The PDK used here is ASAP7 with modified .lib files: the timing, capacitance and power values were changed, while the .lef, .gds and wire RC files are unchanged. All results below are for the modified .lib, and differ from what the original PDK gives.

### src/rtl/pc_seq_pkg.sv
// pc_seq_pkg: control-transfer opcodes and sequencer state encoding
package pc_seq_pkg;
  localparam logic [5:0] OP_RTYPE = 6'h00;
  localparam logic [5:0] OP_J     = 6'h02;
  localparam logic [5:0] OP_JAL   = 6'h03;
  localparam logic [5:0] OP_BEQ   = 6'h04;
  localparam logic [5:0] OP_BNE   = 6'h05;
  localparam logic [5:0] FN_JR    = 6'h08;
  localparam logic [5:0] FN_JALR  = 6'h09;
  typedef enum logic [1:0] {BOOT, RUN, JR_WAIT, FLUSH} state_t;
endpackage

### src/rtl/xfer_decode.sv
// xfer_decode: classifies the decode-stage instruction into control-transfer kinds
module xfer_decode
  import pc_seq_pkg::*;
(
  input  logic       instr_valid,
  input  logic [5:0] opcode,
  input  logic [5:0] funct,
  output logic       is_jump,
  output logic       is_link,
  output logic       is_jreg,
  output logic       is_branch,
  output logic       br_ne
);
  always_comb begin
    is_jreg   = instr_valid && opcode == OP_RTYPE && (funct == FN_JR || funct == FN_JALR);
    is_jump   = instr_valid && (opcode == OP_J || opcode == OP_JAL);
    is_link   = (is_jump && opcode == OP_JAL) || (is_jreg && funct == FN_JALR);
    is_branch = instr_valid && (opcode == OP_BEQ || opcode == OP_BNE);
    br_ne     = opcode == OP_BNE;
  end
endmodule

### src/rtl/pc_sequencer.sv
// pc_sequencer: program counter, control-transfer redirect, flush and jr hazard stall
module pc_sequencer
  import pc_seq_pkg::*;
#(
  parameter int                ADDR_W   = 32,
  parameter logic [ADDR_W-1:0] RESET_PC = '0,
  parameter int                CNT_W    = 8
) (
  input  logic              clk,
  input  logic              rst_n,
  input  logic              instr_valid,
  input  logic [5:0]        opcode,
  input  logic [5:0]        funct,
  input  logic [ADDR_W-1:0] dec_pc,
  input  logic [15:0]       imm,
  input  logic [25:0]       jidx,
  input  logic [ADDR_W-1:0] rs_value,
  input  logic              rs_hazard,
  input  logic              rs_eq_rt,
  input  logic              imem_ready,
  output logic [ADDR_W-1:0] pc,
  output logic              pc_valid,
  output logic              stall,
  output logic              flush,
  output logic              link_we,
  output logic [ADDR_W-1:0] link_addr,
  output logic              addr_err,
  output logic [CNT_W-1:0]  stall_cnt
);
  state_t            state;
  logic              is_jump, is_link, is_jreg, is_branch, br_ne, active, taken;
  logic [ADDR_W-1:0] seq_pc, target;
  xfer_decode u_dec (
    .instr_valid(instr_valid),
    .opcode     (opcode),
    .funct      (funct),
    .is_jump    (is_jump),
    .is_link    (is_link),
    .is_jreg    (is_jreg),
    .is_branch  (is_branch),
    .br_ne      (br_ne)
  );
  always_comb begin
    active   = state == RUN || state == JR_WAIT;
    seq_pc   = dec_pc + ADDR_W'(4);
    stall    = active && is_jreg && rs_hazard;
    taken    = active && ((is_jreg && !rs_hazard) ||
               (state == RUN && (is_jump || (is_branch && (rs_eq_rt ^ br_ne)))));
    target   = is_jreg ? {rs_value[ADDR_W-1:2], 2'b00} :
               is_jump ? {seq_pc[ADDR_W-1:28], jidx, 2'b00} :
               seq_pc + {{(ADDR_W-18){imm[15]}}, imm, 2'b00};
    pc_valid = state != BOOT;
    flush    = state == FLUSH;
  end
  always_ff @(posedge clk or negedge rst_n) begin
    if (!rst_n) begin
      state     <= BOOT;
      pc        <= RESET_PC;
      link_we   <= 1'b0;
      link_addr <= '0;
      addr_err  <= 1'b0;
      stall_cnt <= '0;
    end else begin
      state     <= (state == BOOT || state == FLUSH) ? RUN : taken ? FLUSH : stall ? JR_WAIT : RUN;
      pc        <= taken ? target :
                   ((state == RUN || state == FLUSH) && !stall && imem_ready) ? pc + ADDR_W'(4) : pc;
      link_we   <= taken && is_link;
      link_addr <= (taken && is_link) ? seq_pc : link_addr;
      addr_err  <= addr_err || (taken && is_jreg && rs_value[1:0] != 2'b00);
      stall_cnt <= (stall && !(&stall_cnt)) ? stall_cnt + CNT_W'(1) : stall_cnt;
    end
  end
endmodule

### config.mk
export PLATFORM = asap7
export DESIGN_NAME = pc_sequencer
export DESIGN_NICKNAME = d
export VERILOG_FILES = /design/src/rtl/pc_seq_pkg.sv /design/src/rtl/xfer_decode.sv /design/src/rtl/pc_sequencer.sv
export SDC_FILE = /design/constraint.sdc
export NUM_CORES = 1
export LEC_CHECK = 0
export BUFFER_PORTS_ARGS = -buffer_cell BUFx2_ASAP7_75t_R
export CAP_MARGIN = 20
export CORE_AREA = 1 1 15.6 15.8
export CORNER = WC
export CTS_CLUSTER_DIAMETER = 20
export DETAILED_ROUTE_END_ITERATION = 8
export DIE_AREA = 0 0 16.6 16.8
export PLACE_DENSITY = 0.82
export RECOVER_POWER = 25
export SYNTH_ARGS = -nofsm -noshare
export SYNTH_HDL_FRONTEND = slang
export SYNTH_SLANG_ARGS = --single-unit
export TNS_END_PERCENT = 1
export WC_NLDM_LIB_FILES = /design/modified/asap7sc7p5t_AO_RVT_SS_nldm_211120.lib /design/modified/asap7sc7p5t_INVBUF_RVT_SS_nldm_220122.lib /design/modified/asap7sc7p5t_OA_RVT_SS_nldm_211120.lib /design/modified/asap7sc7p5t_SIMPLE_RVT_SS_nldm_211120.lib /design/modified/asap7sc7p5t_SEQ_RVT_SS_nldm_220123.lib
### constraint.sdc
# times in ps, capacitances in fF
create_clock -name clk -period 670 [get_ports clk]
set_input_delay 134 -clock clk [delete_from_list [all_inputs] [get_ports clk]]
set_output_delay 134 -clock clk [all_outputs]
set_load 1 [all_outputs]
### asap7_excerpts/config.mk
# Some lines of asap7/config.mk
# The design's config.mk overrides what is set with ?=.
export DONT_USE_CELLS          = *x1p*_ASAP7* *xp*_ASAP7*
export DONT_USE_CELLS          += SDF* ICG*
export IO_PLACER_H             ?= M4
export IO_PLACER_V             ?= M5
export PLACE_DENSITY ?= 0.60
export MIN_ROUTING_LAYER       ?= M2
export MIN_CLK_ROUTING_LAYER   ?= M4
export MAX_ROUTING_LAYER       ?= M7
### asap7_excerpts/tech.lef
# Some lines of asap7/lef/asap7_tech_1x_201209.lef
LAYER M1
  TYPE ROUTING ;
  DIRECTION VERTICAL ;
  PITCH 0.036 ;
  WIDTH 0.018 ;
END M1
LAYER M2
  TYPE ROUTING ;
  DIRECTION HORIZONTAL ;
  WIDTH 0.018 ;
  PITCH 0.045 0.036 ;
END M2
LAYER M3
  TYPE ROUTING ;
  DIRECTION VERTICAL ;
  PITCH 0.036 ;
  WIDTH 0.018 ;
END M3
LAYER M4
  TYPE ROUTING ;
  DIRECTION HORIZONTAL ;
  PITCH 0.048 ;
  WIDTH 0.024 ;
END M4
LAYER M5
  TYPE ROUTING ;
  DIRECTION VERTICAL ;
  PITCH 0.048 ;
  WIDTH 0.024 ;
END M5
LAYER M6
  TYPE ROUTING ;
  DIRECTION HORIZONTAL ;
  PITCH 0.064 ;
  WIDTH 0.032 ;
END M6
LAYER M7
  TYPE ROUTING ;
  DIRECTION VERTICAL ;
  PITCH 0.064 ;
  WIDTH 0.032 ;
  TYPE ROUTING ;
  DIRECTION VERTICAL ;
END M7
# Some lines of asap7/lef/asap7sc7p5t_28_R_1x_220121a.lef
SITE asap7sc7p5t
  CLASS CORE ;
  SIZE 0.054 BY 0.270 ;
END asap7sc7p5t
### asap7_excerpts/setRC.tcl
# Some lines of asap7/setRC.tcl
# kohm/um and fF/um, for estimates until the routed wires are extracted.
set_layer_rc -layer M2 -resistance 4.62311E-02 -capacitance 1.84542E-01
set_layer_rc -layer M3 -resistance 3.63251E-02 -capacitance 1.53955E-01
set_layer_rc -layer M4 -resistance 2.03083E-02 -capacitance 1.89434E-01
set_layer_rc -layer M5 -resistance 1.93005E-02 -capacitance 1.71593E-01
set_layer_rc -layer M6 -resistance 1.18619E-02 -capacitance 1.76146E-01
set_layer_rc -layer M7 -resistance 1.25311E-02 -capacitance 1.47030E-01
set_wire_rc -signal -resistance 3.23151E-02 -capacitance 1.73323E-01
set_wire_rc -clock -resistance 5.13971E-02 -capacitance 1.44549E-01
### asap7_excerpts/modified/cells.lib
/* modified .lib: these are not the original PDK's values */
/* An excerpt, not the whole library; the values are the modified ones that the flow read. Cells:
   for some kinds of gate, the type with the most instances after synthesis of run 1. Some cells of
   the worst setup path after synthesis of run 1 are included. Delay tables are given for some arcs
   of that path, cut to the rows and columns near its slews and loads. Where several tables fit an
   arc's edges, the slowest sets its delay; tables that set no delay on this path are left out. The
   other tables are samples, cut to their first index points. Units and nominal conditions, the same
   in each file, are given once. Everything else is left out. */
/* /design/modified/asap7sc7p5t_AO_RVT_SS_nldm_211120.lib (modified) */
library (asap7sc7p5t_AO_RVT_SS_nldm_211120) {
  delay_model : table_lookup;
  capacitive_load_unit (1,ff);
  leakage_power_unit : "1pW";
  time_unit : "1ps";
  voltage_unit : "1V";
  input_threshold_pct_fall : 50;
  input_threshold_pct_rise : 50;
  nom_voltage : 0.63;
  output_threshold_pct_fall : 50;
  output_threshold_pct_rise : 50;
  slew_lower_threshold_pct_fall : 10;
  slew_lower_threshold_pct_rise : 10;
  slew_upper_threshold_pct_fall : 90;
  slew_upper_threshold_pct_rise : 90;
  lu_table_template (delay_template_7x7_x1) {
    variable_1 : input_net_transition;
    variable_2 : total_output_net_capacitance;
  }
  power_lut_template (power_template_7x7_x1) {
    variable_1 : input_transition_time;
    variable_2 : total_output_net_capacitance;
  }
  cell (AO21x1_ASAP7_75t_R) {
    area : 0.08748;
    leakage_power () {
      value : 2441.22;
    }
    pin (Y) {
      direction : output;
      function : "(A1 * A2) + (B)";
      timing () {
        related_pin : "A1";
        timing_sense : positive_unate;
        timing_type : combinational;
        cell_rise (delay_template_7x7_x1) {
          index_1 ("20, 40");
          index_2 ("0.72, 1.44, 2.88");
          values ( \
            "19.4674, 23.0477, 29.6848", \
            "22.4716, 26.0968, 32.765" \
          );
        }
      }
      timing () {
        related_pin : "A2";
        timing_sense : positive_unate;
        timing_type : combinational;
        cell_fall (delay_template_7x7_x1) {
          index_1 ("10, 20, 40");
          index_2 ("0.72, 1.44");
          values ( \
            "20.5712, 23.7354", \
            "22.564, 25.7206", \
            "26.532, 29.6469" \
          );
        }
      }
      internal_power () {
        related_pin : "B";
        when : "(!A1 * !A2)";
        rise_power (power_template_7x7_x1) {
          index_1 ("5, 10");
          index_2 ("0.72, 1.44");
          values ( \
            "0.109815, 0.113417", \
            "0.106634, 0.110376" \
          );
        }
      }
    }
    pin (A1) {
      direction : input;
      capacitance : 0.44762;
      rise_capacitance : 0.44762;
      fall_capacitance : 0.441142;
    }
    pin (A2) {
      direction : input;
      capacitance : 0.459579;
      rise_capacitance : 0.459372;
      fall_capacitance : 0.459579;
    }
    pin (B) {
      direction : input;
      capacitance : 0.460353;
      rise_capacitance : 0.457047;
      fall_capacitance : 0.460353;
    }
  }
}
/* /design/modified/asap7sc7p5t_INVBUF_RVT_SS_nldm_220122.lib (modified) */
library (asap7sc7p5t_INVBUF_RVT_SS_nldm_211120) {
  lu_table_template (delay_template_7x7_x1) {
    variable_1 : input_net_transition;
    variable_2 : total_output_net_capacitance;
  }
  cell (BUFx2_ASAP7_75t_R) {
    area : 0.0729;
    leakage_power () {
      value : 1961.34;
    }
    pin (Y) {
      direction : output;
      function : "A";
      timing () {
        related_pin : "A";
        timing_sense : positive_unate;
        timing_type : combinational;
        cell_rise (delay_template_7x7_x1) {
          index_1 ("5, 10");
          index_2 ("1.44, 2.88, 5.76, 11.52");
          values ( \
            "16.3528, 19.9022, 26.3748, 38.8918", \
            "17.6238, 21.1892, 27.5952, 40.1668" \
          );
        }
      }
    }
    pin (A) {
      direction : input;
      capacitance : 0.54702;
      rise_capacitance : 0.54702;
      fall_capacitance : 0.546885;
    }
  }
  cell (INVx1_ASAP7_75t_R) {
    area : 0.04374;
    leakage_power () {
      value : 714.23;
    }
    pin (Y) {
      direction : output;
      function : "!A";
      timing () {
        related_pin : "A";
        timing_sense : negative_unate;
        timing_type : combinational;
        cell_rise (delay_template_7x7_x1) {
          index_1 ("40, 80, 160");
          index_2 ("0.72, 1.44, 2.88");
          values ( \
            "16.5375, 21.9975, 30.2628", \
            "21.9185, 29.5212, 40.9377", \
            "28.7084, 39.246, 55.198" \
          );
        }
      }
    }
    pin (A) {
      direction : input;
      capacitance : 0.515102;
      rise_capacitance : 0.515102;
      fall_capacitance : 0.51452;
    }
  }
}
/* /design/modified/asap7sc7p5t_OA_RVT_SS_nldm_211120.lib (modified) */
library (asap7sc7p5t_OA_RVT_SS_nldm_211120) {
  lu_table_template (delay_template_7x7_x1) {
    variable_1 : input_net_transition;
    variable_2 : total_output_net_capacitance;
  }
  cell (OA21x2_ASAP7_75t_R) {
    area : 0.10206;
    leakage_power () {
      value : 5265.88;
    }
    pin (Y) {
      direction : output;
      function : "(A1 * B) + (A2 * B)";
      timing () {
        related_pin : "A2";
        timing_sense : positive_unate;
        timing_type : combinational;
        cell_fall (delay_template_7x7_x1) {
          index_1 ("5, 10, 20");
          index_2 ("1.44, 2.88, 5.76");
          values ( \
            "27.2657, 31.2319, 37.733", \
            "28.1336, 32.1043, 38.621", \
            "30.1854, 34.1598, 40.6719" \
          );
        }
      }
    }
    pin (A1) {
      direction : input;
      capacitance : 0.446314;
      rise_capacitance : 0.442248;
      fall_capacitance : 0.446314;
    }
    pin (A2) {
      direction : input;
      capacitance : 0.472344;
      rise_capacitance : 0.472344;
      fall_capacitance : 0.471666;
    }
    pin (B) {
      direction : input;
      capacitance : 0.462499;
      rise_capacitance : 0.462499;
      fall_capacitance : 0.457226;
    }
  }
}
/* /design/modified/asap7sc7p5t_SIMPLE_RVT_SS_nldm_211120.lib (modified) */
library (asap7sc7p5t_SIMPLE_RVT_SS_nldm_211120) {
  lu_table_template (delay_template_7x7_x1) {
    variable_1 : input_net_transition;
    variable_2 : total_output_net_capacitance;
  }
  power_lut_template (power_template_7x7_x1) {
    variable_1 : input_transition_time;
    variable_2 : total_output_net_capacitance;
  }
  cell (AND2x2_ASAP7_75t_R) {
    area : 0.08748;
    leakage_power () {
      value : 3048.92;
    }
    pin (Y) {
      direction : output;
      function : "(A * B)";
      timing () {
        related_pin : "A";
        timing_sense : positive_unate;
        timing_type : combinational;
        cell_rise (delay_template_7x7_x1) {
          index_1 ("5, 10, 20");
          index_2 ("1.44, 2.88, 5.76");
          values ( \
            "16.999, 20.4074, 26.4108", \
            "17.8556, 21.2624, 27.2699", \
            "19.4293, 22.8254, 28.8311" \
          );
        }
      }
    }
    pin (A) {
      direction : input;
      capacitance : 0.483296;
      rise_capacitance : 0.483296;
      fall_capacitance : 0.472126;
    }
    pin (B) {
      direction : input;
      capacitance : 0.529619;
      rise_capacitance : 0.529079;
      fall_capacitance : 0.529619;
    }
  }
  cell (FAx1_ASAP7_75t_R) {
    area : 0.20412;
    pin (CON) {
      direction : output;
      function : "(!A * !B) + (!A * !CI) + (!B * !CI)";
      timing () {
        related_pin : "B";
        timing_sense : negative_unate;
        timing_type : combinational;
        when : "(!A * CI)";
        cell_rise (delay_template_7x7_x1) {
          index_1 ("5, 10, 20, 40");
          index_2 ("1.44, 2.88, 5.76");
          values ( \
            "39.3135, 57.0549, 92.2349", \
            "40.4244, 58.2638, 93.4946", \
            "43.0488, 61.2312, 96.3878", \
            "48.8012, 66.7293, 102.094" \
          );
        }
      }
    }
    pin (SN) {
      direction : output;
      function : "(A * B * !CI) + (A * !B * CI) + (!A * B * CI) + (!A * !B * !CI)";
    }
    pin (A) {
      direction : input;
      capacitance : 1.36195;
      rise_capacitance : 1.36195;
      fall_capacitance : 1.35928;
    }
    pin (B) {
      direction : input;
      capacitance : 1.49021;
      rise_capacitance : 1.48939;
      fall_capacitance : 1.49021;
    }
    pin (CI) {
      direction : input;
      capacitance : 1.13084;
      rise_capacitance : 1.12712;
      fall_capacitance : 1.13084;
    }
  }
  cell (MAJx2_ASAP7_75t_R) {
    area : 0.13122;
    leakage_power () {
      value : 2583.02;
    }
    pin (Y) {
      direction : output;
      function : "(A * B) + (A * C) + (B * C)";
    }
    pin (A) {
      direction : input;
      capacitance : 0.450263;
      rise_capacitance : 0.450031;
      fall_capacitance : 0.450263;
    }
    pin (B) {
      direction : input;
      capacitance : 0.847446;
      rise_capacitance : 0.840642;
      fall_capacitance : 0.847446;
    }
    pin (C) {
      direction : input;
      capacitance : 0.714923;
      rise_capacitance : 0.714923;
      fall_capacitance : 0.71354;
    }
  }
  cell (NAND2x1_ASAP7_75t_R) {
    area : 0.08748;
    leakage_power () {
      value : 2151.99;
    }
    pin (Y) {
      direction : output;
      function : "(!A) + (!B)";
      timing () {
        related_pin : "A";
        timing_sense : negative_unate;
        timing_type : combinational;
        cell_rise (delay_template_7x7_x1) {
          index_1 ("5, 10");
          index_2 ("0.72, 1.44");
          values ( \
            "8.15195, 10.7368", \
            "9.04738, 11.6544" \
          );
        }
      }
    }
    pin (A) {
      direction : input;
      capacitance : 0.721421;
      rise_capacitance : 0.721421;
      fall_capacitance : 0.696088;
    }
    pin (B) {
      direction : input;
      capacitance : 0.721066;
      rise_capacitance : 0.720995;
      fall_capacitance : 0.721066;
    }
  }
  cell (NOR2x1_ASAP7_75t_R) {
    area : 0.08748;
    leakage_power () {
      value : 1812.39;
    }
    pin (Y) {
      direction : output;
      function : "(!A * !B)";
      timing () {
        related_pin : "A";
        timing_sense : negative_unate;
        timing_type : combinational;
        cell_rise (delay_template_7x7_x1) {
          index_1 ("5, 10");
          index_2 ("0.72, 1.44, 2.88");
          values ( \
            "11.0163, 14.6899, 21.9569", \
            "12.3057, 16.0065, 23.3033" \
          );
        }
      }
    }
    pin (A) {
      direction : input;
      capacitance : 0.82738;
      rise_capacitance : 0.803521;
      fall_capacitance : 0.82738;
    }
    pin (B) {
      direction : input;
      capacitance : 0.840976;
      rise_capacitance : 0.840976;
      fall_capacitance : 0.839459;
    }
  }
  cell (OR2x2_ASAP7_75t_R) {
    area : 0.08748;
    leakage_power () {
      value : 1874.86;
    }
    pin (Y) {
      direction : output;
      function : "(A) + (B)";
      timing () {
        related_pin : "A";
        timing_sense : positive_unate;
        timing_type : combinational;
        cell_rise (delay_template_7x7_x1) {
          index_1 ("5, 10, 20");
          index_2 ("1.44, 2.88");
          values ( \
            "21.4688, 25.8358", \
            "23.0186, 27.3814", \
            "25.9551, 30.3066" \
          );
        }
      }
    }
    pin (A) {
      direction : input;
      capacitance : 0.435191;
      rise_capacitance : 0.427472;
      fall_capacitance : 0.435191;
    }
    pin (B) {
      direction : input;
      capacitance : 0.447875;
      rise_capacitance : 0.447875;
      fall_capacitance : 0.44695;
    }
  }
  cell (TIEHIx1_ASAP7_75t_R) {
    area : 0.04374;
    leakage_power () {
      value : 1.24137;
    }
    pin (H) {
      direction : output;
      function : "1";
    }
  }
  cell (XNOR2x2_ASAP7_75t_R) {
    area : 0.16038;
    leakage_power () {
      value : 6166.32;
    }
    pin (Y) {
      direction : output;
      function : "(A * B) + (!A * !B)";
      timing () {
        related_pin : "B";
        timing_sense : negative_unate;
        timing_type : combinational;
        when : "!A";
        cell_fall (delay_template_7x7_x1) {
          index_1 ("5, 10, 20");
          index_2 ("1.44, 2.88");
          values ( \
            "45.1509, 50.0852", \
            "46.58, 51.5163", \
            "49.2373, 54.1636" \
          );
        }
      }
      internal_power () {
        related_pin : "B";
        when : "!A";
        rise_power (power_template_7x7_x1) {
          index_1 ("5, 10");
          index_2 ("1.44, 2.88");
          values ( \
            "0.58829, 0.596683", \
            "0.582907, 0.591124" \
          );
        }
      }
    }
    pin (A) {
      direction : input;
      capacitance : 1.04654;
      rise_capacitance : 1.0456;
      fall_capacitance : 1.04654;
    }
    pin (B) {
      direction : input;
      capacitance : 0.996198;
      rise_capacitance : 0.996198;
      fall_capacitance : 0.897432;
    }
  }
}
/* /design/modified/asap7sc7p5t_SEQ_RVT_SS_nldm_220123.lib (modified) */
library (asap7sc7p5t_SEQ_RVT_SS_nldm_220123) {
  lu_table_template (delay_template_7x7) {
    variable_1 : input_net_transition;
    variable_2 : total_output_net_capacitance;
  }
  power_lut_template (passive_power_template_7x1) {
    variable_1 : input_transition_time;
  }
  cell (DFFASRHQNx1_ASAP7_75t_R) {
    area : 0.37908;
    leakage_power () {
      value : 7087.77;
    }
    pin (QN) {
      direction : output;
      function : "IQN";
      timing () {
        related_pin : "CLK";
        timing_sense : non_unate;
        timing_type : rising_edge;
        cell_rise (delay_template_7x7) {
          index_1 ("5, 10");
          index_2 ("0.72, 1.44");
          values ( \
            "45.2467, 50.1251", \
            "46.3519, 51.2392" \
          );
        }
      }
    }
    pin (CLK) {
      direction : input;
      capacitance : 0.390584;
      rise_capacitance : 0.390584;
      fall_capacitance : 0.390056;
      internal_power () {
        when : "(!D * !RESETN * !SETN * !QN)";
        rise_power (passive_power_template_7x1) {
          index_1 ("5, 10");
          values ( \
            "0.280194, 0.278119" \
          );
        }
      }
    }
    pin (D) {
      direction : input;
      capacitance : 0.47503;
      rise_capacitance : 0.47503;
      fall_capacitance : 0.469524;
    }
    pin (RESETN) {
      direction : input;
      capacitance : 0.633622;
      rise_capacitance : 0.633622;
      fall_capacitance : 0.630959;
    }
    pin (SETN) {
      direction : input;
      capacitance : 0.923769;
      rise_capacitance : 0.923769;
      fall_capacitance : 0.92331;
    }
    ff (IQN,IQNN) {
      clear : "!SETN";
      clocked_on : "CLK";
      next_state : "!D";
      preset : "!RESETN";
    }
  }
}
The following results are with the modified .lib, not the original.
After elaboration in Yosys (flattened, before gate mapping)
Index checks and enable logic that the tools add are counted.
- bitwise operators: 1
- muxes and demuxes: 7
- reductions and logical operators: 37
- equal/unequal tests: 9
- $add $sub $neg: 4
- operators by type and width (operator ; count):
    $mux 32 ; 4
    $add 32x3->32 const B ; 2
    $add 32x32->32 ; 1
    $logic_and 1x1->1 ; 18
    $eq 6x2->1 const B ; 2
    $eq 6x3->1 const B ; 2
    $eq 6x4->1 const B ; 2
    $logic_or 1x1->1 ; 10
    $add 8x1->8 const B ; 1
    $reduce_and 8->1 ; 1
    $logic_not 6->1 ; 1
    $mux 2 ; 3
    $reduce_bool 2->1 ; 3
    $eq 2x2->1 const B ; 2
    $logic_not 1->1 ; 3
    $eq 2x1->1 const B ; 1
    $logic_not 2->1 ; 1
    $xor 1x1->1 ; 1
- register bits: 76
- output and inout bits: 77
- logic and storage cells: 64
- input port bits: 124

Longest topological paths before layout
Gate-level depths: netlist of run 1.
- depth after elaboration: 11
- gate-level depth with buffers: 16
- mapped depth without buffers: 15

Hierarchy
Synthesis of run 1 repeated with hierarchy kept, for this count alone.
- cells, all modules: 937
- area total of the unflattened synthesis: 113.884 um2
- by module, submodules not included (module ; instances ; seq. area each (um2) ; cells an instance ; area each (um2)):
    pc_sequencer ; 1 ; 28.810 ; 919 ; 112.397
    xfer_decode ; 1 ; 0.000 ; 18 ; 1.487

Worst setup path after synthesis of run 1
No wires, ideal clock.
- path type: input to register
- start: input dec_pc[2]
- end: register pc[15]
- path buffers: 1
- arrival time: 635.8 ps
- setup time: 6.7 ps
- stages on the path: 15
- setup slack: 27.6 ps
- cells stage by stage: BUFx2 > XNOR2x2 > FAx1 > FAx1 > INVx1 > MAJx2 > MAJx2 > AO21x1 > AO21x1 > AO21x1 > XNOR2x2 > AO21x1 > OA21x2 > OA21x2 > OA22x2
- longest elaborated chain between the ends: 5
- RTL lines (item ; RTL line ; RTL):
    from (decl) ; pc_sequencer.sv:14 ; input logic [ADDR_W-1:0] dec_pc,
    $add 32x3->32 ; pc_sequencer.sv:45 ; seq_pc = dec_pc + ADDR_W'(4);
    $add 32x32->32 ; pc_sequencer.sv:51 ; seq_pc + {{(ADDR_W-18){imm[15]}}, imm, 2'b00};
    $mux 32 ; pc_sequencer.sv:50 ; is_jump ? {seq_pc[ADDR_W-1:28], jidx, 2'b00} :
    $mux 32 ; pc_sequencer.sv:49 ; target = is_jreg ? {rs_value[ADDR_W-1:2], 2'b00} :
    $mux 32 ; pc_sequencer.sv:65 ; pc <= taken ? target :
    to (signal assigned) ; pc_sequencer.sv:65 ;
    to (decl) ; pc_sequencer.sv:21 ; output logic [ADDR_W-1:0] pc,
Every way passes these cells.
A chain may end at the register's enable or synchronous reset.

Worst setup path in the final report of run 1
- start: input dec_pc[2]
- end: register pc[25]
Same word-level chain as after synthesis.

Use of the excerpt's cells after synthesis of run 1
- instances and area (cell ; count ; total area (um2)):
    INVx1 ; 119 ; 5.205
    AO21x1 ; 93 ; 8.136
    XNOR2x2 ; 78 ; 12.510
    DFFASRHQNx1 ; 76 ; 28.810
    OA21x2 ; 70 ; 7.144
    NAND2x1 ; 63 ; 5.511
    AND2x2 ; 52 ; 4.549
    BUFx2 ; 44 ; 3.208
    OR2x2 ; 43 ; 3.762
    NOR2x1 ; 21 ; 1.837
    MAJx2 ; 8 ; 1.050
    FAx1 ; 2 ; 0.408
    TIEHIx1 ; 1 ; 0.044
    other types (23) ; 306 ; 36.173
    total ; 976 ; 118.346

Worst setup path after synthesis of run 1, arc by arc
No wires, ideal clock.
- path type: input to register
- input arrival: 134.0 ps
- arcs (cell ; arc ; edge in and out ; input slew (ps) ; output load (fF) ; cell delay (ps)):
    BUFx2 ; A to Y ; rise to rise ; 0.0 ; 5.62 ; 24.8
    XNOR2x2 ; A to Y ; rise to fall ; 30.4 ; 2.19 ; 54.6
    FAx1 ; B to CON ; fall to rise ; 20.0 ; 2.56 ; 57.2
    FAx1 ; CI to CON ; rise to fall ; 99.0 ; 1.41 ; 52.0
    INVx1 ; A to Y ; fall to rise ; 60.1 ; 0.84 ; 20.3
    MAJx2 ; B to Y ; rise to rise ; 24.2 ; 0.71 ; 36.7
    MAJx2 ; C to Y ; rise to rise ; 14.3 ; 2.33 ; 37.8
    AO21x1 ; A2 to Y ; rise to rise ; 24.8 ; 2.49 ; 29.5
    AO21x1 ; A1 to Y ; rise to rise ; 28.7 ; 1.46 ; 24.4
    AO21x1 ; A2 to Y ; rise to rise ; 19.0 ; 1.00 ; 21.3
    XNOR2x2 ; B to Y ; rise to fall ; 14.5 ; 0.46 ; 44.4
    AO21x1 ; A2 to Y ; fall to fall ; 12.3 ; 0.47 ; 19.9
    OA21x2 ; A2 to Y ; fall to fall ; 8.9 ; 0.91 ; 26.5
    OA21x2 ; A2 to Y ; fall to fall ; 11.4 ; 0.47 ; 25.8
    OA22x2 ; A2 to Y ; fall to fall ; 9.8 ; 0.47 ; 26.4
- arrival time: 635.8 ps
- required time: 663.3 ps
- setup slack: 27.6 ps

The following results are with the modified .lib, not the original.
==> results of run 1 <==
## critical path, delay by kind of cell
kind | cells | cell delay (ps)
buffers and inverters | 2 | 48
AO/OA/AOI/OAI | 5 | 128
XOR/XNOR | 2 | 88
adder cells (fa/ha/maj) | 4 | 194
AND/OR/NAND/NOR | 2 | 49
## metal layers
layer	vias up	wire length [um]	share of wire, %
M1	3877	-	-
M5	0	133	4.4
M3	843	1378	46
M6	0	0	0
M4	117	415	14
M7	-	0	0
M2	5557	1085	36
## layout by cell type, fill, tap and decap left out, types with 3 or more instances in the layout
cell,instances
OA22x2,6
OR3x1,39
XOR2x2,19
AND2x2,52
AOI21x1,6
OR4x1,28
NAND3x1,17
NAND2x1,63
OAI21x1,14
NOR3x1,3
AOI22x1,5
AND5x1,11
AO21x1,93
DFFASRHQNx1,76
AND4x1,30
AO31x2,5
AO32x1,11
OR5x1,8
BUFx4,9
MAJx2,8
OR2x2,43
OA31x2,5
AND3x1,43
AO221x1,4
XNOR2x2,78
OA21x2,70
BUFx2,220
TIEHIx1,76
OA211x2,45
INVx1,118
NOR2x1,21
## where the power goes
group	switching, W	leakage (nW)	total, W	internal [W]
Sequential	0.0000119	279	0.000131	0.000119
Combinational	0.0000665	2070	0.000189	0.000120
Clock	0.0000450	37.7	0.000102	0.0000572
## registers in the layout (all words and copies together) (netlist names)
| name | count |
|---|---|
| state | 2 |
| pc | 32 |
| link_addr | 32 |
| link_we | 1 |
| addr_err | 1 |
| stall_cnt | 8 |
## final timing paths
check                             start       endpoint  cells past startpoint
setup / recovery              dec_pc[2]         pc[25]                     15
hold / removal             stall_cnt[7]   stall_cnt[7]                      1
setup reg to reg                  pc[6]         pc[31]                     10
hold reg to reg            stall_cnt[7]   stall_cnt[7]                      1
max in group asynchronous         rst_n         pc[23]                      2
min in group asynchronous         rst_n  link_addr[22]                      1
## through the flow
| step | cell area [um^2] | utilization [%] | setup slack, ps | instances | power [W] |
|---|---|---|---|---|---|
| final | 140.8 | 66.49 | 69.23 | 1355 | 0.0004221 |
| after floorplan | 121.6 | - | 27.55 | 1051 | 0.0002681 |
| after global routing | 140.8 | 66.49 | 57.39 | 1355 | 0.0004339 |
| after detailed placement | 138.2 | 65.23 | 7.773 | 1339 | 0.0003213 |
| after global placement | 138.2 | 65.23 | 11.37 | 1339 | 0.0003196 |
| after CTS | 140.8 | 66.49 | 70.33 | 1355 | 0.0004223 |
## area by class of cell
type / count / area, um^2 / share of cell area, %
clock inverters: 5 / 1.225 / 0.8697
repair buffers: 224 / 16.56 / 11.76
tie cells: 76 / 3.324 / 2.361
well taps: 108 / 3.149 / 2.236
flip-flops and latches: 76 / 28.81 / 20.46
inverters: 119 / 5.220 / 3.707
multi-input cells: 736 / 81.08 / 57.58
clock buffers: 11 / 1.443 / 1.025
## logic make-up after synthesis
group | Yosys count
XOR/XNOR | 97
AND/OR/NAND/NOR | 358
buffers and inverters | 163
adder cells (fa/ha/maj) | 10
AO/OA/AOI/OAI | 271
flip-flops | 76
other | 1
==> flow_summary_export.csv, run 1 <==
group,metric,value,unit
run,maxCapViolations,0,
clocking,cts-root-buf,"BUFx4",
cells_and_area,drive_gt1_share,46.03,%
setup_path,rrSetupSlack,77,ps
sta,finalSetupTns,0,ps
global_routing,gr-total-overflow,0,
placed_design,hpwlAfterDp,2.383,mm
global_routing,grt_max_degree,45,
clocking,hold_buffers,0,
setup_path,crit_fanout,8,
placed_design,numPortBuffers,200,
global_routing,m2_usage,30.84,%
routing,totalWireLength,3.013,mm
clocking,clkLatencyLatePin,64,ps
sta,setup_viol,0,
logic_synthesis,synthSimpleGateAreaFrac,28.88,%
clocking,htreeDepth,3,
logic_synthesis,ys_seq_elements,76,
routing,dr.pass1.iters,4,
global_routing,grt.busiest_layer,"M2",
pwr,power.leakage,2386,nW
clocking,cts_buffer_depth,2,
sta,report.final.slew_viol_count,0,
setup_path,crit_chain,"BUFx2 > XNOR2x2 > FAx1 > FAx1 > INVx1 > MAJx2 > MAJx2 > AO21x1 > AND3x1 > OR2x2 > AO221x1 > XOR2x2 > OA211x2 > AO21x1 > OA21x2",
clocking,cts_tree,"built",
die,core-area,211.8,um^2
logic_synthesis,postSynthCellCount,976,
logic_synthesis,ys_types,36,
setup_path,crit_path_end_kind,"register",
logic_synthesis,synth.area.top_cells,"DFFASRHQNx1 (24%), XNOR2x2 (11%), AO21x1 (6.9%), OA21x2 (6.0%), NAND2x1 (4.7%)",
sta,max_freq,1665,MHz
logic_synthesis,synth_warnings,1,
sta,max-slew-margin-rel,41.15,%
pwr,p_per_area,2998,nW/um^2
logic_synthesis,synth_xor_area_share,13.15,%
sta,fin_crit,600.8,ps
routing,wire_per_inst,2.224,um
logic_synthesis,synthTopCellsByCount,"INVx1 (119), AO21x1 (93), XNOR2x2 (78)",
clocking,cts.sink_count,76,
clocking,cts-resized-gates,0,
logic_synthesis,synth_ff_type,"DFFASRHQNx1",
logic_synthesis,synthAdderAreaFrac,1.232,%
logic_synthesis,synth_compound_gate_area_share,25.26,%
routing,drt_iter0_markers,237,
clocking,cts.clk_slew.worst_paths,30,ps
routing,ant_nets,0,
logic_synthesis,synth_most_common_cell,"INVx1",
logic_synthesis,yosysTopAreaCellShare,24.34,%
pwr,irDropWorstVdd,1843,uV
run_status,status,"completed",
cells_and_area,n_antenna_cell,0,
setup_path,worstSetupStartpointType,"input pin",
die,row_count,54,
setup_path,slowest_stage,"FAx1",
die,chipWidth,16.60,um
routing,routed-via-count,10390,
die,dieArea,278.9,um^2
routing,drcViolationCount,0,
cells_and_area,fill_cells,1159,
die,pin_count,201,
routing,vias_per_cell,7.671,
die,chipHeight,16.80,um
sta,rsz0062_at_grt,"false",
setup_path,required,712,ps
global_routing,grt.m3_usage,24.19,%
sta,whs,44.97,ps
placed_design,gp_congestion,0.6131,
sta,hold_viol_final,0,
sta,min_period_over_period,89.67,%
sta,worstMarginPinSlew,188.3,ps
setup_path,path_class,"input pin to register",
die,initial_core_util,55.88,%
cells_and_area,nets,1368,
hold_path,min_path_type,"register to register",
logic_synthesis,avgSynthCellArea,0.1213,um^2
sta,fin_skew,5.062,ps
clocking,cts_setup_buffers,0,
logic_synthesis,netlist_area,118.3,um^2
global_routing,grt_pass1_wl,4.689,mm
setup_path,critical-path-max-stage-delay,57,ps
setup_path,arrival,643,ps
logic_synthesis,synth_comb_area_leader,"simple AND/OR/NAND/NOR gates",
logic_synthesis,postSynth.asyncResetShare,100.0,%
logic_synthesis,synth_top_cell_by_area,"DFFASRHQNx1",
global_routing,track_usage,12.83,%
logic_synthesis,yosysSeqAreaShare,24.34,%
global_routing,grt_pass1_vias,9259,
clocking,cts_made_buffers,9,
cells_and_area,syn2layout_area_growth,18.99,%
global_routing,grt_use_m4,4.228,%
No activity file was read; power rests on OpenSTA's default activity.
==> inputs of run 2 (changes only) <==
--- a/config.mk
+++ b/config.mk
@@ -5,14 +5,18 @@
 export SDC_FILE = /design/constraint.sdc
 export NUM_CORES = 1
 export LEC_CHECK = 0
+export ABC_CLOCK_PERIOD_IN_PS = 670
 export BUFFER_PORTS_ARGS = -buffer_cell BUFx2_ASAP7_75t_R
 export CAP_MARGIN = 20
-export CORE_AREA = 1 1 15.6 15.8
+export CELL_PAD_IN_SITES_DETAIL_PLACEMENT = 0
+export CELL_PAD_IN_SITES_GLOBAL_PLACEMENT = 1
+export CORE_AREA = 1 1 17.6 17.8
 export CORNER = WC
 export CTS_CLUSTER_DIAMETER = 20
 export DETAILED_ROUTE_END_ITERATION = 8
-export DIE_AREA = 0 0 16.6 16.8
-export PLACE_DENSITY = 0.82
+export DIE_AREA = 0 0 18.6 18.8
+export GPL_TIMING_DRIVEN = 0
+export PLACE_DENSITY_LB_ADDON = 0.1
 export RECOVER_POWER = 25
 export SYNTH_ARGS = -nofsm -noshare
 export SYNTH_HDL_FRONTEND = slang
The following results are with the modified .lib, not the original.
==> flow_summary_export.csv, run 2 (synthesized netlist as in run 1, its figures left out) <==
group,metric,value,unit
routing,routed-via-count,10400,
routing,totalWireLength,3.350,mm
die,dieArea,349.7,um^2
cells_and_area,final_common_cell,"BUFx2",
routing,ant_nets,0,
hold_path,holdPathEnd,"stall_cnt[7]",
routing,dr.pass1.iters,4,
run,maxCapViolations,0,
sta,fin_skew,4.305,ps
setup_path,crit_fanout,8,
hold_path,holdPathStages,1,
clocking,cts.sink_count,76,
setup_path,slowest_stage,"FAx1",
setup_path,critical-path-max-stage-delay,65,ps
sta,fin_crit,617.6,ps
sta,report.final.slew_viol_count,0,
die,chipHeight,18.80,um
setup_path,worstSetupStartpointType,"input pin",
sta,setup_viol,0,
setup_path,arrival,674,ps
clocking,cts.clk_slew.worst_paths,26,ps
run_status,status,"completed",
routing,vias_per_cell,7.519,
placed_design,numPortBuffers,193,
routing,drcViolationCount,0,
placed_design,gp_congestion,0.5861,
cells_and_area,post-route-util,51.98,%
cells_and_area,drive_gt1_share,46.55,%
cells_and_area,n_antenna_cell,0,
sta,hold_viol_final,0,
routing,drt_iter0_markers,246,
setup_path,path_class,"input pin to register",
pwr,power,0.0004205,W
die,pin_count,201,
die,row_count,61,
setup_path,crit_path_end_kind,"register",
global_routing,grt_max_degree,41,
clocking,cts-resized-gates,0,
setup_path,rr_endpoint,"pc[31]",
global_routing,grt_pass1_wl,4.948,mm
clocking,cts-root-buf,"BUFx4",
clocking,hold_buffers,0,
sta,max-slew-margin-rel,40.93,%
routing,wire_per_inst,2.422,um
hold_path,min_path_type,"register to register",
sta,max_freq,1619,MHz
die,initial_core_util,43.49,%
setup_path,reg2reg_from,"pc[6]",
setup_path,required,726,ps
setup_path,rrSetupSlack,81,ps
clocking,cts_tree,"built",
placed_design,pre_cts_ws,-9.705,ps
setup_path,ff2ff_path_depth,12,
clocking,cts_setup_buffers,0,
placed_design,hpwlAfterDp,2.761,mm
cells_and_area,largest_registers,"link_addr: 32 flops, pc: 32 flops, stall_cnt: 8 flops",
sta,worst_slack,52.43,ps
pwr,p_per_area,2973,nW/um^2
global_routing,grt_pass1_vias,9232,
die,chipWidth,18.60,um
hold_path,hold_start,"stall_cnt[7]",
cells_and_area,seq_area,28.81,um^2
placed_design,post-place-cells,1367,
sta,worstMarginPinSlew,189.0,ps
sta,rsz0062_at_grt,"false",
die,core-area,272.2,um^2
cells_and_area,fill_cells,1640,
global_routing,gr-total-overflow,0,
cells_and_area,layout_common_cells,"BUFx2 (238), INVx1 (119), AO21x1 (93)",
cells_and_area,syn2layout_area_growth,19.54,%
sta,whs,45.72,ps
cells_and_area,instances_no_fill,1383,
setup_path,crit_chain,"BUFx2 > XNOR2x2 > FAx1 > FAx1 > INVx1 > MAJx2 > MAJx2 > AO21x1 > AND3x1 > OR2x2 > AO221x1 > XOR2x2 > OA211x2 > AO21x1 > OA21x2",
clocking,cts_buffer_depth,2,
pwr,power.leakage,2394,nW
cells_and_area,nets,1382,
clocking,clkLatencyLatePin,63,ps
pwr,irDropWorstVdd,2714,uV
cells_and_area,multi_input_area,81.08,um^2
clocking,cts_made_buffers,9,
global_routing,track_usage,11.36,%
sta,min_period_over_period,92.17,%
clocking,htreeDepth,3,
run 2: changes by cell type in the layout (fill, tap and decap cells not counted):
cell and change:
BUFx2 +18, BUFx5 -2, BUFx6f -1, CKINVDCx5p33 -1
CKINVDCx6p67 -1, INVx1 +1, INVx2 -1, INVx3 +2
INVx8 -1
run 2: worst max path at each step:
stage                   start      to  depth (start not counted)
floorplan           dec_pc[2]  pc[15]                         15
CTS                 dec_pc[2]  pc[25]                         15
global placement    dec_pc[2]  pc[25]                         15
detailed placement  dec_pc[2]  pc[25]                         15
finish              dec_pc[2]  pc[25]                         15
global route        dec_pc[2]  pc[25]                         15
run 2: routing by layer:
metal / GRT usage, % / vias to the layer above / wire length, um
M1: - / 3905 / -
M4: 2.858 / 138 / 317
M3: 21.92 / 639 / 1524
M6: 0 / 0 / 0
M2: 27.02 / 5717 / 1329
M7: 0 / - / 0
M5: 4.007 / 0 / 179
run 2: worst max-delay path: cells and delay by family:
family | cells | cell delay (ps)
compound gates | 5 | 139
xor+xnor | 2 | 95
fa+ha+maj | 4 | 199
buf+inv | 2 | 49
simple gates | 2 | 55
run 2: cell type report:
type | count | share of cell area (%)
sequential | 76 | 20.36
clock inverter | 4 | 0.3916
clock buffer | 12 | 1.123
inverter | 119 | 3.679
timing repair buffer | 194 | 9.997
tie | 76 | 2.350
buffer | 44 | 2.267
multi-input combinational | 736 | 57.31
tap | 122 | 2.515
run 2: power breakdown:
part           internal [W]   total, W  switching (W)
sequential         0.000119   0.000132      0.0000119
clock             0.0000591  0.0000991      0.0000399
combinational      0.000120   0.000190      0.0000678
run 2: per-stage QoR:
stage / instance area [um^2] / setup TNS (ps)
floorplan: 121.6 / 0
global placement: 139.3 / -4.141
detailed placement: 139.6 / -20.25
CTS: 141.7 / 0
global route: 141.5 / 0
finish: 141.5 / 0
==> inputs of run 3 (changes only) <==
--- a/config.mk
+++ b/config.mk
@@ -12,6 +12,7 @@
 export CELL_PAD_IN_SITES_GLOBAL_PLACEMENT = 1
 export CORE_AREA = 1 1 17.6 17.8
 export CORNER = WC
+export CTS_BUF_LIST = BUFx4_ASAP7_75t_R
 export CTS_CLUSTER_DIAMETER = 20
 export DETAILED_ROUTE_END_ITERATION = 8
 export DIE_AREA = 0 0 18.6 18.8
The following results are with the modified .lib, not the original.
==> flow_summary_export.csv, run 3 (synthesized netlist as in run 1, its figures left out) <==
group,metric,value,unit
routing,totalWireLength,3.339,mm
pwr,power_frac_clock,19.3,%
setup_path,path_class,"input pin to register",
cells_and_area,n_antenna_cell,0,
clocking,cts_tree,"built",
global_routing,gr-total-overflow,0,
setup_path,arrival,673,ps
setup_path,crit_path_end_kind,"register",
sta,report.final.slew_viol_count,0,
setup_path,worstSetupStartpointType,"input pin",
pwr,irDropWorstVdd,2575,uV
setup_path,ff2ff_path_depth,12,
clocking,hold_buffers,0,
placed_design,post-place-cells,1367,
pwr,combPwrFrac,47.6,%
hold_path,min_path_type,"register to register",
routing,drt_iter0_markers,232,
die,pin_count,201,
global_routing,grt_max_degree,41,
die,core-area,272.2,um^2
pwr,power,0.0003984,W
routing,drcViolationCount,0,
routing,wire_per_inst,2.414,um
placed_design,numPortBuffers,193,
sta,fin_crit,617.0,ps
sta,worstMarginPinSlew,188.6,ps
clocking,cts.clk_slew.worst_paths,26,ps
cells_and_area,final_common_cell,"BUFx2",
pwr,power.leakage,2383,nW
sta,min_period_over_period,92.10,%
sta,hold_viol_final,0,
clocking,cts_buffer_depth,2,
placed_design,gp_congestion,0.5861,
cells_and_area,largest_registers,"link_addr: 32 flops, pc: 32 flops, stall_cnt: 8 flops",
sta,max-slew-margin-rel,41.08,%
cells_and_area,instances_no_fill,1383,
routing,routed-via-count,10320,
die,row_count,61,
sta,fin_skew,4.630,ps
sta,worst_slack,52.95,ps
cells_and_area,nets,1382,
pwr,power.internal,0.0002765,W
sta,whs,45.70,ps
global_routing,grt_pass1_vias,9235,
pwr,switching_share,30.01,%
die,dieArea,349.7,um^2
cells_and_area,layout_common_cells,"BUFx2 (238), INVx1 (119), AO21x1 (93)",
routing,dr.pass1.iters,4,
sta,max_freq,1621,MHz
global_routing,track_usage,11.36,%
clocking,clkLatencyLatePin,63,ps
die,chipHeight,18.80,um
sta,setup_viol,0,
global_routing,grt.m3_usage,21.92,%
placed_design,pre_cts_ws,-9.705,ps
cells_and_area,drive_gt1_share,46.55,%
global_routing,grt.busiest_layer,"M2",
clocking,cts.sink_count,76,
routing,ant_nets,0,
pwr,power.switching,0.0001196,W
setup_path,crit_fanout,8,
global_routing,grt_use_m4,2.858,%
clocking,cts_setup_buffers,0,
clocking,cts-root-buf,"BUFx4",
clocking,htreeDepth,3,
placed_design,hpwlAfterDp,2.761,mm
pwr,seq_power_share,33.0,%
cells_and_area,design_area,141.1,um^2
pwr,p_per_area,2824,nW/um^2
cells_and_area,syn2layout_area_growth,19.19,%
setup_path,required,726,ps
placed_design,postPlaceCellArea,139.6,um^2
run_status,status,"completed",
die,chipWidth,18.60,um
hold_path,holdPathStages,1,
run,maxCapViolations,0,
global_routing,m2_usage,27.02,%
routing,vias_per_cell,7.461,
clocking,cts-resized-gates,0,
global_routing,grt_pass1_wl,4.948,mm
sta,rsz0062_at_grt,"false",
clocking,cts_made_buffers,9,
die,initial_core_util,43.49,%
==> run 3: cell count changes in the layout (fill, tap and decap cells not counted) <==
cell / change
BUFx12f: -2
INVx5: +2
INVx2: +1
BUFx6f: -1
==> run 3: final timing paths <==
kind,from,endpoint,slack (ps)
hold reg to reg,stall_cnt[7],stall_cnt[7],46
min in group asynchronous,rst_n,link_addr[22],113
hold / removal,stall_cnt[7],stall_cnt[7],46
max in group asynchronous,rst_n,pc[4],403
setup reg to reg,pc[6],pc[31],81
setup / recovery,dec_pc[2],pc[25],53
==> run 3: critical path, cell delays in order <==
cell     delay [ps]
BUFx2            27
XNOR2x2          57
FAx1             65
FAx1             56
INVx1            22
MAJx2            38
MAJx2            39
AO21x1           33
AND3x1           28
OR2x2            27
AO221x1          29
XOR2x2           37
OA211x2          37
AO21x1           23
OA21x2           18
==> run 3: cell type report <==
| cell class | count | area, um^2 |
|---|---|---|
| fillers | 1639 | 131.1 |
| multi-input cells | 736 | 81.08 |
| flip-flops and latches | 76 | 28.81 |
| repair buffers | 194 | 14.14 |
| inverters | 119 | 5.205 |
| well taps | 122 | 3.558 |
| tie cells | 76 | 3.324 |
| plain buffers | 44 | 3.208 |
| clock buffers | 9 | 0.9185 |
| clock inverters | 7 | 0.8165 |
==> run 3: through the flow <==
stage,utilization (%),setup TNS [ps]
detailed placement,51.29,-20.25
floorplan,-,0
finish,51.83,0
CTS,51.93,0
global route,51.83,0
global placement,51.17,-4.141
==> run 3: power by group through the flow <==
stage                Clock, W  Sequential [W]  Combinational, W
floorplan                   0        0.000132          0.000136
global route        0.0000819        0.000132          0.000197
global placement            0        0.000134          0.000189
CTS                 0.0000782        0.000132          0.000191
detailed placement          0        0.000134          0.000190
finish              0.0000771        0.000132          0.000190
==> run 3: metal layers <==
layer / vias up / wire (um) / part of all wire, %
M6: 0 / 0 / 0
M5: 0 / 179 / 5.4
M4: 144 / 316 / 9.5
M1: 3905 / - / -
M2: 5615 / 1323 / 40
M3: 655 / 1520 / 46
M7: - / 0 / 0
